===== config.mk =====
export PLATFORM = asap7
export DESIGN_NAME = div_seq_ctrl
export DESIGN_NICKNAME = d
export VERILOG_FILES = /design/src/rtl/div_ctrl_pkg.sv /design/src/rtl/div_row.sv /design/src/rtl/div_seq_ctrl.sv
export SDC_FILE = /design/constraint.sdc
export NUM_CORES = 1
export LEC_CHECK = 0
export BUFFER_PORTS_ARGS = -buffer_cell BUFx2_ASAP7_75t_R
export CAP_MARGIN = 20
export CORE_MARGIN = 0.75
export CORE_UTILIZATION = 45
export CORNER = BC
export CTS_CLUSTER_DIAMETER = 30
export DETAILED_ROUTE_END_ITERATION = 6
export GPL_ROUTABILITY_DRIVEN = 0
export PLACE_DENSITY = 0.64
export RECOVER_POWER = 50
export REMOVE_ABC_BUFFERS = 1
export SYNTH_ARGS = -nofsm -noshare
export SYNTH_HDL_FRONTEND = slang
export SYNTH_SLANG_ARGS = --single-unit

===== constraint.sdc =====
# times in ps, capacitances in fF
create_clock -name clk -period 1040 [get_ports clk]
set_clock_uncertainty 10 [all_clocks]
set_input_delay 208 -clock clk [delete_from_list [all_inputs] [get_ports clk]]
set_output_delay 208 -clock clk [all_outputs]
set_load 0.5 [all_outputs]

===== src/rtl/div_ctrl_pkg.sv =====
// Shared types and constants for the sequential 16/8 restoring divider.
// Build option: DIV_SEQ_APPROX_EN enables the approximate low-order rows.
package div_ctrl_pkg;

  localparam int unsigned XW        = 16;
  localparam int unsigned YW        = 8;
  localparam int unsigned STEPS     = 8;
  localparam int unsigned APX_START = 4;
  localparam int unsigned APX_MAX   = 4;
  localparam int unsigned KW        = 3;

  typedef enum logic [1:0] {
    StIdle = 2'd0,
    StRun  = 2'd1,
    StDone = 2'd2
  } state_e;

  // Number of approximated LSBs for row s; 0 means the row is exact.
  function automatic logic [KW-1:0] row_k(input int unsigned s, input int unsigned apx_start,
                                          input bit en);
    int unsigned k;
    k = 0;
    if (en && s >= apx_start) k = s - apx_start + 1;
    if (k > APX_MAX) k = APX_MAX;
    return k[KW-1:0];
  endfunction

endpackage


===== src/rtl/div_row.sv =====
// One restoring-divider row: 9-bit partial remainder minus 8-bit divisor.
// k > 0 replaces the k low cells by pass-through, with y[k-1] as borrow into bit k.
module div_row
  import div_ctrl_pkg::*;
(
  input  logic [YW:0]   x9,
  input  logic [YW-1:0] y,
  input  logic [KW-1:0] k,
  output logic          qs,
  output logic [YW-1:0] r8
);

  localparam logic [KW-1:0] KOne = KW'(1);

  logic [YW-1:0] d;
  logic          b;

  always_comb begin
    d  = '0;
    b  = 1'b0;
    qs = 1'b0;
    r8 = '0;
    for (int i = 0; i < int'(YW); i++) begin
      // Borrow out of the approximated cells is not computed; it is estimated from y.
      if (k != '0 && i == int'(k)) b = y[k - KOne];
      d[i] = x9[i] ^ y[i] ^ b;
      b    = (~x9[i] & y[i]) | (~(x9[i] ^ y[i]) & b);
    end
    qs = ~b | x9[YW];
    for (int i = 0; i < int'(YW); i++) begin
      r8[i] = (i < int'(k)) ? x9[i] : (qs ? d[i] : x9[i]);
    end
  end

endmodule


===== src/rtl/div_seq_ctrl.sv =====
// Iterative divider sequencer: one row per clock, eight rows per division.
// Build option: DIV_SEQ_APPROX_EN makes rows APX_START..7 approximate (k = 1..4).
module div_seq_ctrl #(
  parameter int unsigned STEPS     = div_ctrl_pkg::STEPS,
  parameter int unsigned APX_START = div_ctrl_pkg::APX_START
) (
  input  logic                        clk,
  input  logic                        rst_n,
  input  logic                        in_valid,
  output logic                        in_ready,
  input  logic [div_ctrl_pkg::XW-1:0] dividend,
  input  logic [div_ctrl_pkg::YW-1:0] divisor,
  output logic                        out_valid,
  input  logic                        out_ready,
  output logic [div_ctrl_pkg::YW-1:0] quotient,
  output logic [div_ctrl_pkg::YW-1:0] remainder,
  output logic                        ovf,
  output logic                        busy
);

  import div_ctrl_pkg::*;

  localparam int unsigned CW = (STEPS > 1) ? $clog2(STEPS) : 1;
  localparam int unsigned SW = XW - YW - 1;
  localparam logic [CW-1:0] LastRow = CW'(STEPS - 1);

`ifdef DIV_SEQ_APPROX_EN
  localparam bit ApxEn = 1'b1;
`else
  localparam bit ApxEn = 1'b0;
`endif

  state_e        state_q;
  logic [CW-1:0] cnt_q;
  logic [YW:0]   p_q;
  logic [SW-1:0] xs_q;
  logic [YW-1:0] y_q;

  logic [KW-1:0] row_k_s;
  logic          row_qs;
  logic [YW-1:0] row_r8;

  assign row_k_s = row_k(32'(cnt_q), APX_START, ApxEn);

  div_row u_row (
    .x9 (p_q),
    .y  (y_q),
    .k  (row_k_s),
    .qs (row_qs),
    .r8 (row_r8)
  );

  always_ff @(posedge clk or negedge rst_n) begin
    if (!rst_n) begin
      state_q   <= StIdle;
      cnt_q     <= '0;
      p_q       <= '0;
      xs_q      <= '0;
      y_q       <= '0;
      quotient  <= '0;
      remainder <= '0;
      ovf       <= 1'b0;
    end else begin
      unique case (state_q)
        StIdle: begin
          if (in_valid) begin
            y_q     <= divisor;
            p_q     <= dividend[XW-1:YW-1];
            xs_q    <= dividend[SW-1:0];
            ovf     <= (dividend[XW-1:YW] >= divisor);
            cnt_q   <= '0;
            state_q <= StRun;
          end
        end
        StRun: begin
          quotient[LastRow - cnt_q] <= row_qs;
          cnt_q                     <= cnt_q + 1'b1;
          if (cnt_q == LastRow) begin
            remainder <= row_r8;
            state_q   <= StDone;
          end else begin
            p_q  <= {row_r8, xs_q[SW-1]};
            xs_q <= {xs_q[SW-2:0], 1'b0};
          end
        end
        StDone: begin
          if (out_ready) state_q <= StIdle;
        end
        default: state_q <= StIdle;
      endcase
    end
  end

  // Handshake flags depend only on state, never on in_valid/out_ready.
  assign in_ready  = (state_q == StIdle);
  assign out_valid = (state_q == StDone);
  assign busy      = (state_q == StRun);

endmodule


# Yosys cells after proc, flatten, opt, wreduce, memory -nomap -nowiden
# Cells that the tools add are included.
# op_classes
n_eq_ne,7
bitwise,54
order_cmp,3
mux,23
addsub,2
reduce_logical,8
# ops
cell,count
$mux 9,2
$pmux 9 s2,1
$not 1->1,16
$and 1x1->1,15
$xor 1x1->1,15
$mux 7,2
$pmux 7 s2,1
$mux 1,9
$bwmux 8,1
$ge 8x8->1,1
$or 1x1->1,8
$mux 2,3
$pmux 2 s3,1
$pmux 3 s2,1
$reduce_and 2->1,3
$reduce_and 3->1,2
$lt 3x4->1 const B,1
$ne 2x1->1 const B,2
$ne 2x2->1 const B,2
$add 3x1->3 const B,1
$demux 1 s3,1
$eq 3x3->1 const B,1
$ge 3x1->1 const B,1
$mux 3,1
other kinds (6),6
# word_totals
output_inout_bits,20
wordCells,105
input_bits,28
ff_bits,46

# Longest topological paths before layout
# Gate-level depths: netlist of the first run.
# logic_depth
depth_word,21
ltp_mapped,20
mapped_depth_nobuf,19

# By module
# From an unflattened synthesis of the first run, not the netlist that was laid out.
# hier_totals
cells_unflattened,316
hier_area_um2,41.524
# modules_own_cells
mod,cells_per_inst,area_each_um2,seq_area_each_um2,n_inst
div_seq_ctrl,248,34.832,17.438,1
div_row,68,6.692,0.000,1

# Worst setup path before layout of the first run
# Ideal clock, no wire load.
# synth_timing
path_type,register to register
from,register p_q[0]
to,register p_q[2]
setup_ps,5.5
stages_incl_launch_ff,20
arrival_time_ps,364.9
path_buffers,1
required_ps,1024.5
slack_ps,659.7
synth_period_minus_slack_ps,380.3
path_cell_list,DFFASRHQNx1 -> AND2x2 -> FAx1 -> INVx1 -> FAx1 -> INVx1 -> FAx1 -> INVx1 -> FAx1 -> INVx1 -> FAx1 -> INVx1 -> FAx1 -> FAx1 -> NAND2x1 -> BUFx2 -> NOR2x1 -> AO21x1 -> OA211x2 -> AO21x1
# synth_via
elab_chain_len,21
word_cells_on_any_way,22
cone_classes,3 x mux; 19 x bitwise
# synth_lines
item,line_no,text
"start, declared",div_seq_ctrl.sv:35,logic [YW:0] p_q;
"start signal, assigned",div_seq_ctrl.sv:68,p_q <= dividend[XW-1:YW-1];
"start signal, assigned",div_seq_ctrl.sv:82,"p_q <= {row_r8, xs_q[SW-1]};"
$not 1->1 (*),div_row.sv:27,b = (~x9[i] & y[i]) | (~(x9[i] ^ y[i]) & b);
$and 1x1->1 (*),div_row.sv:27,
$and 1x1->1,div_row.sv:27,
$or 1x1->1,div_row.sv:27,
$and 1x1->1,div_row.sv:27,
$or 1x1->1,div_row.sv:27,
$and 1x1->1,div_row.sv:27,
$or 1x1->1,div_row.sv:27,
(+5 left out),--,
$or 1x1->1,div_row.sv:27,
$and 1x1->1,div_row.sv:27,
$or 1x1->1,div_row.sv:27,
$not 1->1,div_row.sv:29,qs = ~b | x9[YW];
$or 1x1->1,div_row.sv:29,
$mux 1 (*),div_row.sv:31,r8[i] = (i < int'(k)) ? x9[i] : (qs ? d[i] : x9[i]);
$mux 9 (*),div_seq_ctrl.sv:78,if (cnt_q == LastRow) begin
$pmux 9 s2 (*),div_seq_ctrl.sv:64,unique case (state_q)
# Mark *: on every way between the ends. The rest lies on a longest branch, timed or not. The select of a mux whose other input is x is not followed.
# A chain may end at the register's enable or synchronous reset.

# Final worst setup path of the first run
# layout_timing
from,register state_q[1]
to,output port busy
# layout_via
elab_chain_len,1
# layout_lines
item,line_no,text
"start, declared",div_seq_ctrl.sv:33,state_e state_q;
"start signal, assigned",div_seq_ctrl.sv:55,state_q <= StIdle;
"start signal, assigned",div_seq_ctrl.sv:72,state_q <= StRun;
"start signal, assigned",div_seq_ctrl.sv:80,state_q <= StDone;
$eq 2x1->1,div_seq_ctrl.sv:97,assign busy = (state_q == StRun);
"end, declared",div_seq_ctrl.sv:18,output logic busy
# Every way passes these cells.

==> results of run 1 <==
metal layers:
metal	part of all wire [%]	vias up	GRT usage, %
M1	-	1031	-
M2	40	1543	19.4
M3	48	157	15.3
M4	8.2	31	2.33
M5	3.5	0	2.16
M6	0	0	0
M7	0	-	0
final cells by class:
class | instances | area, um2
fillers | 499 | 36.7
flip-flops and latches | 46 | 17.4
multi-input cells | 168 | 17.3
repair buffers | 48 | 3.57
inverters | 52 | 2.36
tie cells | 46 | 2.01
well taps | 66 | 1.92
clock buffers | 7 | 0.510
worst min path at each step:
stage	to	slack, ps
floorplan	xs_q[1]$_DFFE_PN0P_	27
global placement	xs_q[5]$_DFFE_PN0P_	29
detailed placement	xs_q[3]$_DFFE_PN0P_	29
CTS	xs_q[1]$_DFFE_PN0P_	30
global route	xs_q[3]$_DFFE_PN0P_	31
finish	xs_q[1]$_DFFE_PN0P_	30
placed cells by master, fill, tap and decap left out:
| master | count |
|---|---|
| AND2x2 | 6 |
| AND3x1 | 3 |
| AND4x1 | 5 |
| AO21x1 | 34 |
| AO221x1 | 2 |
| AO32x1 | 1 |
| AOI21x1 | 11 |
| AOI22x1 | 1 |
| BUFx2 | 54 |
| BUFx6f | 1 |
| DFFASRHQNx1 | 46 |
| FAx1 | 7 |
| INVx1 | 49 |
| INVx2 | 1 |
| INVx3 | 1 |
| INVx4 | 1 |
| MAJx2 | 1 |
| NAND2x1 | 22 |
| NAND2x2 | 1 |
| NOR2x1 | 22 |
| OA211x2 | 16 |
| OA21x2 | 16 |
| OA22x2 | 1 |
| OA33x2 | 1 |
| OAI21x1 | 2 |
| OAI22x1 | 1 |
| OR2x2 | 3 |
| OR3x1 | 6 |
| OR4x1 | 4 |
| OR5x1 | 1 |
| TIEHIx1 | 46 |
| XOR2x2 | 1 |
metrics by stage:
stage / hold WS [ps] / util (%) / std cells / total power [uW]
after floorplan: 27.2 / - / 312 / 359
after detailed placement: 28.9 / 54.5 / 426 / 403
after CTS: 29.7 / 55.2 / 433 / 431
final: 29.6 / 55.2 / 433 / 430
after global routing: 31.1 / 55.2 / 433 / 447
after global placement: 29.0 / 54.4 / 425 / 398
cells by family (layout without fill, tap and decap cells):
family | after synthesis | after routing | share of synthesized area [%]
xor+xnor | 1 | 1 | 0.418
flops | 46 | 46 | 45.5
other cells | 1 | 46 | 0.114
fa+ha+maj | 8 | 8 | 4.07
simple gates | 73 | 73 | 17.2
compound gates | 86 | 86 | 23.4
buf+inv | 67 | 107 | 9.24
sequential cells by signal, summed over array words and instances (netlist names):
| signal | count |
|---|---|
| cnt_q | 3 |
| quotient | 8 |
| y_q | 8 |
| remainder | 8 |
| xs_q | 7 |
| ovf | 1 |
| state_q | 2 |
| p_q | 9 |
synthesized netlist by cell type (all sizes together), types with 6 or more instances:
library cell / count / area, um2
INV: 52 / 2.36
DFFASRHQN: 46 / 17.4
AO21: 34 / 2.97
NAND2: 23 / 2.07
NOR2: 22 / 1.92
OA211: 16 / 1.87
OA21: 16 / 1.63
BUF: 15 / 1.18
AOI21: 11 / 1.28
FA: 7 / 1.43
AND2: 6 / 0.525
OR3: 6 / 0.525
worst max-delay path: cells and delay by family (launching register included):
kind	cells	cell delay, ps
buf+inv	2	54
simple gates	1	52
flops	1	74
power by group through the flow:
stage	clock [uW]	sequential [uW]	combinational (uW)
after floorplan	0	147	212
after global placement	0	151	247
after detailed placement	0	151	252
after CTS	29.5	149	253
after global routing	31.2	151	265
final	29.4	149	252
==> flow_summary.json, run 1 <==
{
  "nets": 402,
  "cts_resized": 0,
  "ys_seq_elements": 46,
  "die_area_um2": 115,
  "leakage_uw": 0.0204,
  "routed-via-count": 2762,
  "r2r-end": "p_q[3]$_DFFE_PN0P_",
  "setup_viol": 0,
  "io_pins": 48,
  "drive_gt1_share_pct": 28.3,
  "synth_cell_types": 33,
  "routed_wl_um": 721,
  "p_switching_uw": 178,
  "critical_path.endpoint": "busy",
  "drt_iter0_markers": 74,
  "m3_length_um": 344,
  "critPathCaptureType": "output pin",
  "grt_pass1_wl_um": 1160,
  "regToRegSetupSlack_ps": 602,
  "pwr-share-clk_pct": 6.8,
  "slew_violations": 0,
  "synth_flop_cell": "DFFASRHQNx1",
  "synth_warnings": 1,
  "cts_buffer_depth": 2,
  "grt_pass1_vias": 2567,
  "drc": 0,
  "max_stage_delay_ps": 74,
  "min_from": "xs_q[1]$_DFFE_PN0P_",
  "postCtsSetupRepairBufs": 0,
  "die_h_um": 10.7,
  "m4_length_um": 59,
  "clkSinkCount": 46,
  "start_kind": "flop",
  "maxCapViolCount": 0,
  "dr.pass1.iters": 4,
  "post-place-ws_ps": 591,
  "rsz0062_at_grt": "false",
  "io_buffers": 47,
  "avgSynthCellArea_um2": 0.136,
  "htree_levels": 2,
  "area_growth_pct": 17.7,
  "seq_area_frac_synth_pct": 45.5,
  "cts_root_buf": "BUFx2",
  "cts_buffers": 5,
  "grtUsageTotal_pct": 7.96,
  "min_path_cells": 1,
  "critPathLaunch": "state_q[1]$_DFFE_PN0P_",
  "m2_length_um": 292,
  "combPwrFrac_pct": 58.6,
  "p_per_area_nw_per_um2": 9520,
  "die_width_um": 10.7,
  "seq_power_share_pct": 34.6,
  "rows": 33,
  "start_util_pct": 46.9,
  "wl_per_cell_um": 1.67,
  "dpl.hpwl_um": 528,
  "hold_buffers": 0,
  "outcome": "finished, final reports clean",
  "cts_tree": "done",
  "coreArea_um2": 81.8,
  "setup_ws_ps": 591,
  "switching_share_pct": 41.4,
  "path_clk_slew_ps": 29,
  "cp_max_fo": 28,
  "slew-limit-headroom_pct": 51.2,
  "finish.instance_area_um2": 45.1,
  "period_needed_ps": 449,
  "r2r_cells": 18,
  "fin_setup_tns_ps": 0,
  "hold_viol_final": 0,
  "critical_path_required_ps": 822,
  "peakVddDrop_uv": 1880,
  "crit_chain": "NAND2x2, INVx2, BUFx2",
  "arrival_ps": 231,
  "grt_max_degree": 47,
  "via_per_inst": 6.38,
  "grt.overflow.total": 0,
  "syn-instance-count": 282,
  "clkLatencyLatePin_ps": 41,
  "synthArstFlopShare_pct": 100,
  "ant_nets": 0,
  "post-route-period-util_pct": 43.1,
  "worst_path_max_delay_cell": "DFFASRHQNx1",
  "num_antenna_cells": 0,
  "synth_area_um2": 38.3,
  "timing.rr.start": "p_q[0]$_DFFE_PN0P_",
  "tightest_slew_ps": 156,
  "placed_area_um2": 44.6,
  "max_freq_mhz": 2230,
  "critPathKind": "reg -> out",
  "hold_class": "reg -> reg",
  "intPower_uw": 252
}
Note: power is estimated with default switching activity, not from simulation.
==> inputs of run 2 (changes only) <==
--- a/config.mk
+++ b/config.mk
@@ -13,7 +13,7 @@
 export CTS_CLUSTER_DIAMETER = 30
 export DETAILED_ROUTE_END_ITERATION = 6
 export GPL_ROUTABILITY_DRIVEN = 0
-export PLACE_DENSITY = 0.64
+export PLACE_DENSITY = 0.67
 export RECOVER_POWER = 50
 export REMOVE_ABC_BUFFERS = 1
 export SYNTH_ARGS = -nofsm -noshare
==> constraint.sdc (replaced) <==
# times in ps, capacitances in fF
create_clock -name clk -period 390 [get_ports clk]
set_clock_uncertainty 10 [all_clocks]
set_input_delay 78 -clock clk [delete_from_list [all_inputs] [get_ports clk]]
set_output_delay 78 -clock clk [all_outputs]
set_load 0.5 [all_outputs]
==> flow_summary.json, run 2 (synthesis results as in run 1) <==
{
  "outcome": "finished, final reports clean",
  "rows": 33,
  "largest_reg_flops": 9,
  "maxCapViolCount": 0,
  "critPathBufInv": 7,
  "hold_buffers": 0,
  "cts_resized": 0,
  "worst_path_max_delay_cell": "DFFASRHQNx1",
  "io_pins": 48,
  "htree_levels": 2,
  "leakage_uw": 0.0210,
  "cts_tree": "done",
  "clkSinkCount": 46,
  "post-route-period-util_pct": 99.4,
  "tightest_slew_ps": 166,
  "grt_pass1_vias": 2669,
  "mostFrequentLayoutCells": "52 x BUFx2, 49 x INVx1, 46 x DFFASRHQNx1, 46 x TIEHIx1, 34 x AO21x1",
  "p_per_area_nw_per_um2": 25800,
  "num_antenna_cells": 0,
  "drive_gt1_share_pct": 29.5,
  "critPathCaptureType": "flop",
  "cts_buffers": 5,
  "start_util_pct": 46.9,
  "die_area_um2": 115,
  "grt_pass1_wl_um": 1230,
  "routed_wl_um": 738,
  "crit_chain": "INVx1, AND2x2, FAx1, INVx1, FAx1, INVx1, FAx1, INVx1, FAx1, INVx1, FAx1, INVx1, FAx1, FAx1, NAND2x1, BUFx6f, NOR2x1, AO21x1, OA211x2, AO21x1",
  "die_h_um": 10.7,
  "max_freq_mhz": 2580,
  "timing.rr.start": "y_q[0]$_DFFE_PN0P_",
  "path_clk_slew_ps": 28,
  "min_from": "xs_q[6]$_DFFE_PN0P_",
  "drt_iter0_markers": 67,
  "finish.utilization_pct": 56.0,
  "top_register": "p_q",
  "postCtsSetupRepairBufs": 0,
  "via_per_inst": 6.48,
  "max_stage_delay_ps": 46,
  "slew_violations": 0,
  "cp_max_fo": 12,
  "hold_class": "reg -> reg",
  "grtUsageTotal_pct": 8.45,
  "regToRegSetupSlack_ps": 2,
  "critPathKind": "reg -> reg",
  "start_kind": "flop",
  "ant_nets": 0,
  "path_delay_family": "adder cells",
  "drc": 0,
  "critical_path_required_ps": 417,
  "dr.pass1.iters": 2,
  "setup_viol": 0,
  "critPathLaunch": "y_q[0]$_DFFE_PN0P_",
  "nFillCells": 509,
  "wl_per_cell_um": 1.68,
  "dpl.hpwl_um": 537,
  "cts_buffer_depth": 2,
  "clkLatencyLatePin_ps": 41,
  "post-place-ws_ps": 5.77,
  "nets": 409,
  "setup_ws_ps": 2.46,
  "period_needed_ps": 388,
  "area_growth_pct": 19.4,
  "die_width_um": 10.7,
  "arrival_ps": 415,
  "slew-limit-headroom_pct": 48.2,
  "io_buffers": 47,
  "grt.overflow.total": 0,
  "final_common_cell": "BUFx2",
  "coreArea_um2": 81.8,
  "routed-via-count": 2845,
  "cts_root_buf": "BUFx2",
  "crit_top_cell": "FAx1",
  "hold_viol_final": 0,
  "rsz0062_at_grt": "true",
  "grt_max_degree": 47,
  "peakVddDrop_uv": 5870
}
[run 2: final timing paths]
check / depth (start not counted) / endpoint
setup / recovery: 20 / p_q[7]$_DFFE_PN0P_
hold / removal: 1 / xs_q[6]$_DFFE_PN0P_
setup reg to reg: 20 / p_q[7]$_DFFE_PN0P_
hold reg to reg: 1 / xs_q[6]$_DFFE_PN0P_
max in group asynchronous: 1 / y_q[4]$_DFFE_PN0P_
min in group asynchronous: 1 / xs_q[5]$_DFFE_PN0P_
[run 2: per-stage QoR]
stage	hold slack [ps]	cells	cell area, um2	total power, uW	setup TNS [ps]
3_5_place_dp	28.7	432	45.1	1090	0
2_1_floorplan	27.2	312	39.1	957	-67.3
4_1_cts	29.6	438	45.7	1170	0
6_report	29.1	439	45.8	1180	0
3_3_place_gp	28.7	432	45.1	1080	0
5_1_grt	31.0	439	45.8	1230	-68.8
[run 2: report_power, final]
| part | leakage [uW] | internal, uW | switching (uW) |
|---|---|---|---|
| Clock | 0.000370 | 29.1 | 54.9 |
| Combinational | 0.0152 | 362 | 339 |
| Sequential | 0.00544 | 307 | 87.4 |
| Total | 0.0210 | 698 | 481 |
[run 2: routing by layer]
layer	part of all wire [%]	wire (um)	track usage [%]	vias to the layer above
M1	-	-	-	1044
M2	37	274	19.7	1584
M3	49	364	17.0	186
M4	11	78	2.66	31
M5	3.0	22	2.13	0
M6	0	0	0	0
M7	0	0	0	-
[run 2: area by class of cell]
class	instances	area [um2]	area share [%]
clock buffer	6	0.539	1.18
inverter	52	2.36	5.16
tie	46	2.01	4.40
tap	66	1.92	4.21
sequential	46	17.4	38.1
timing repair buffer	55	4.18	9.14
multi-input combinational	168	17.3	37.8
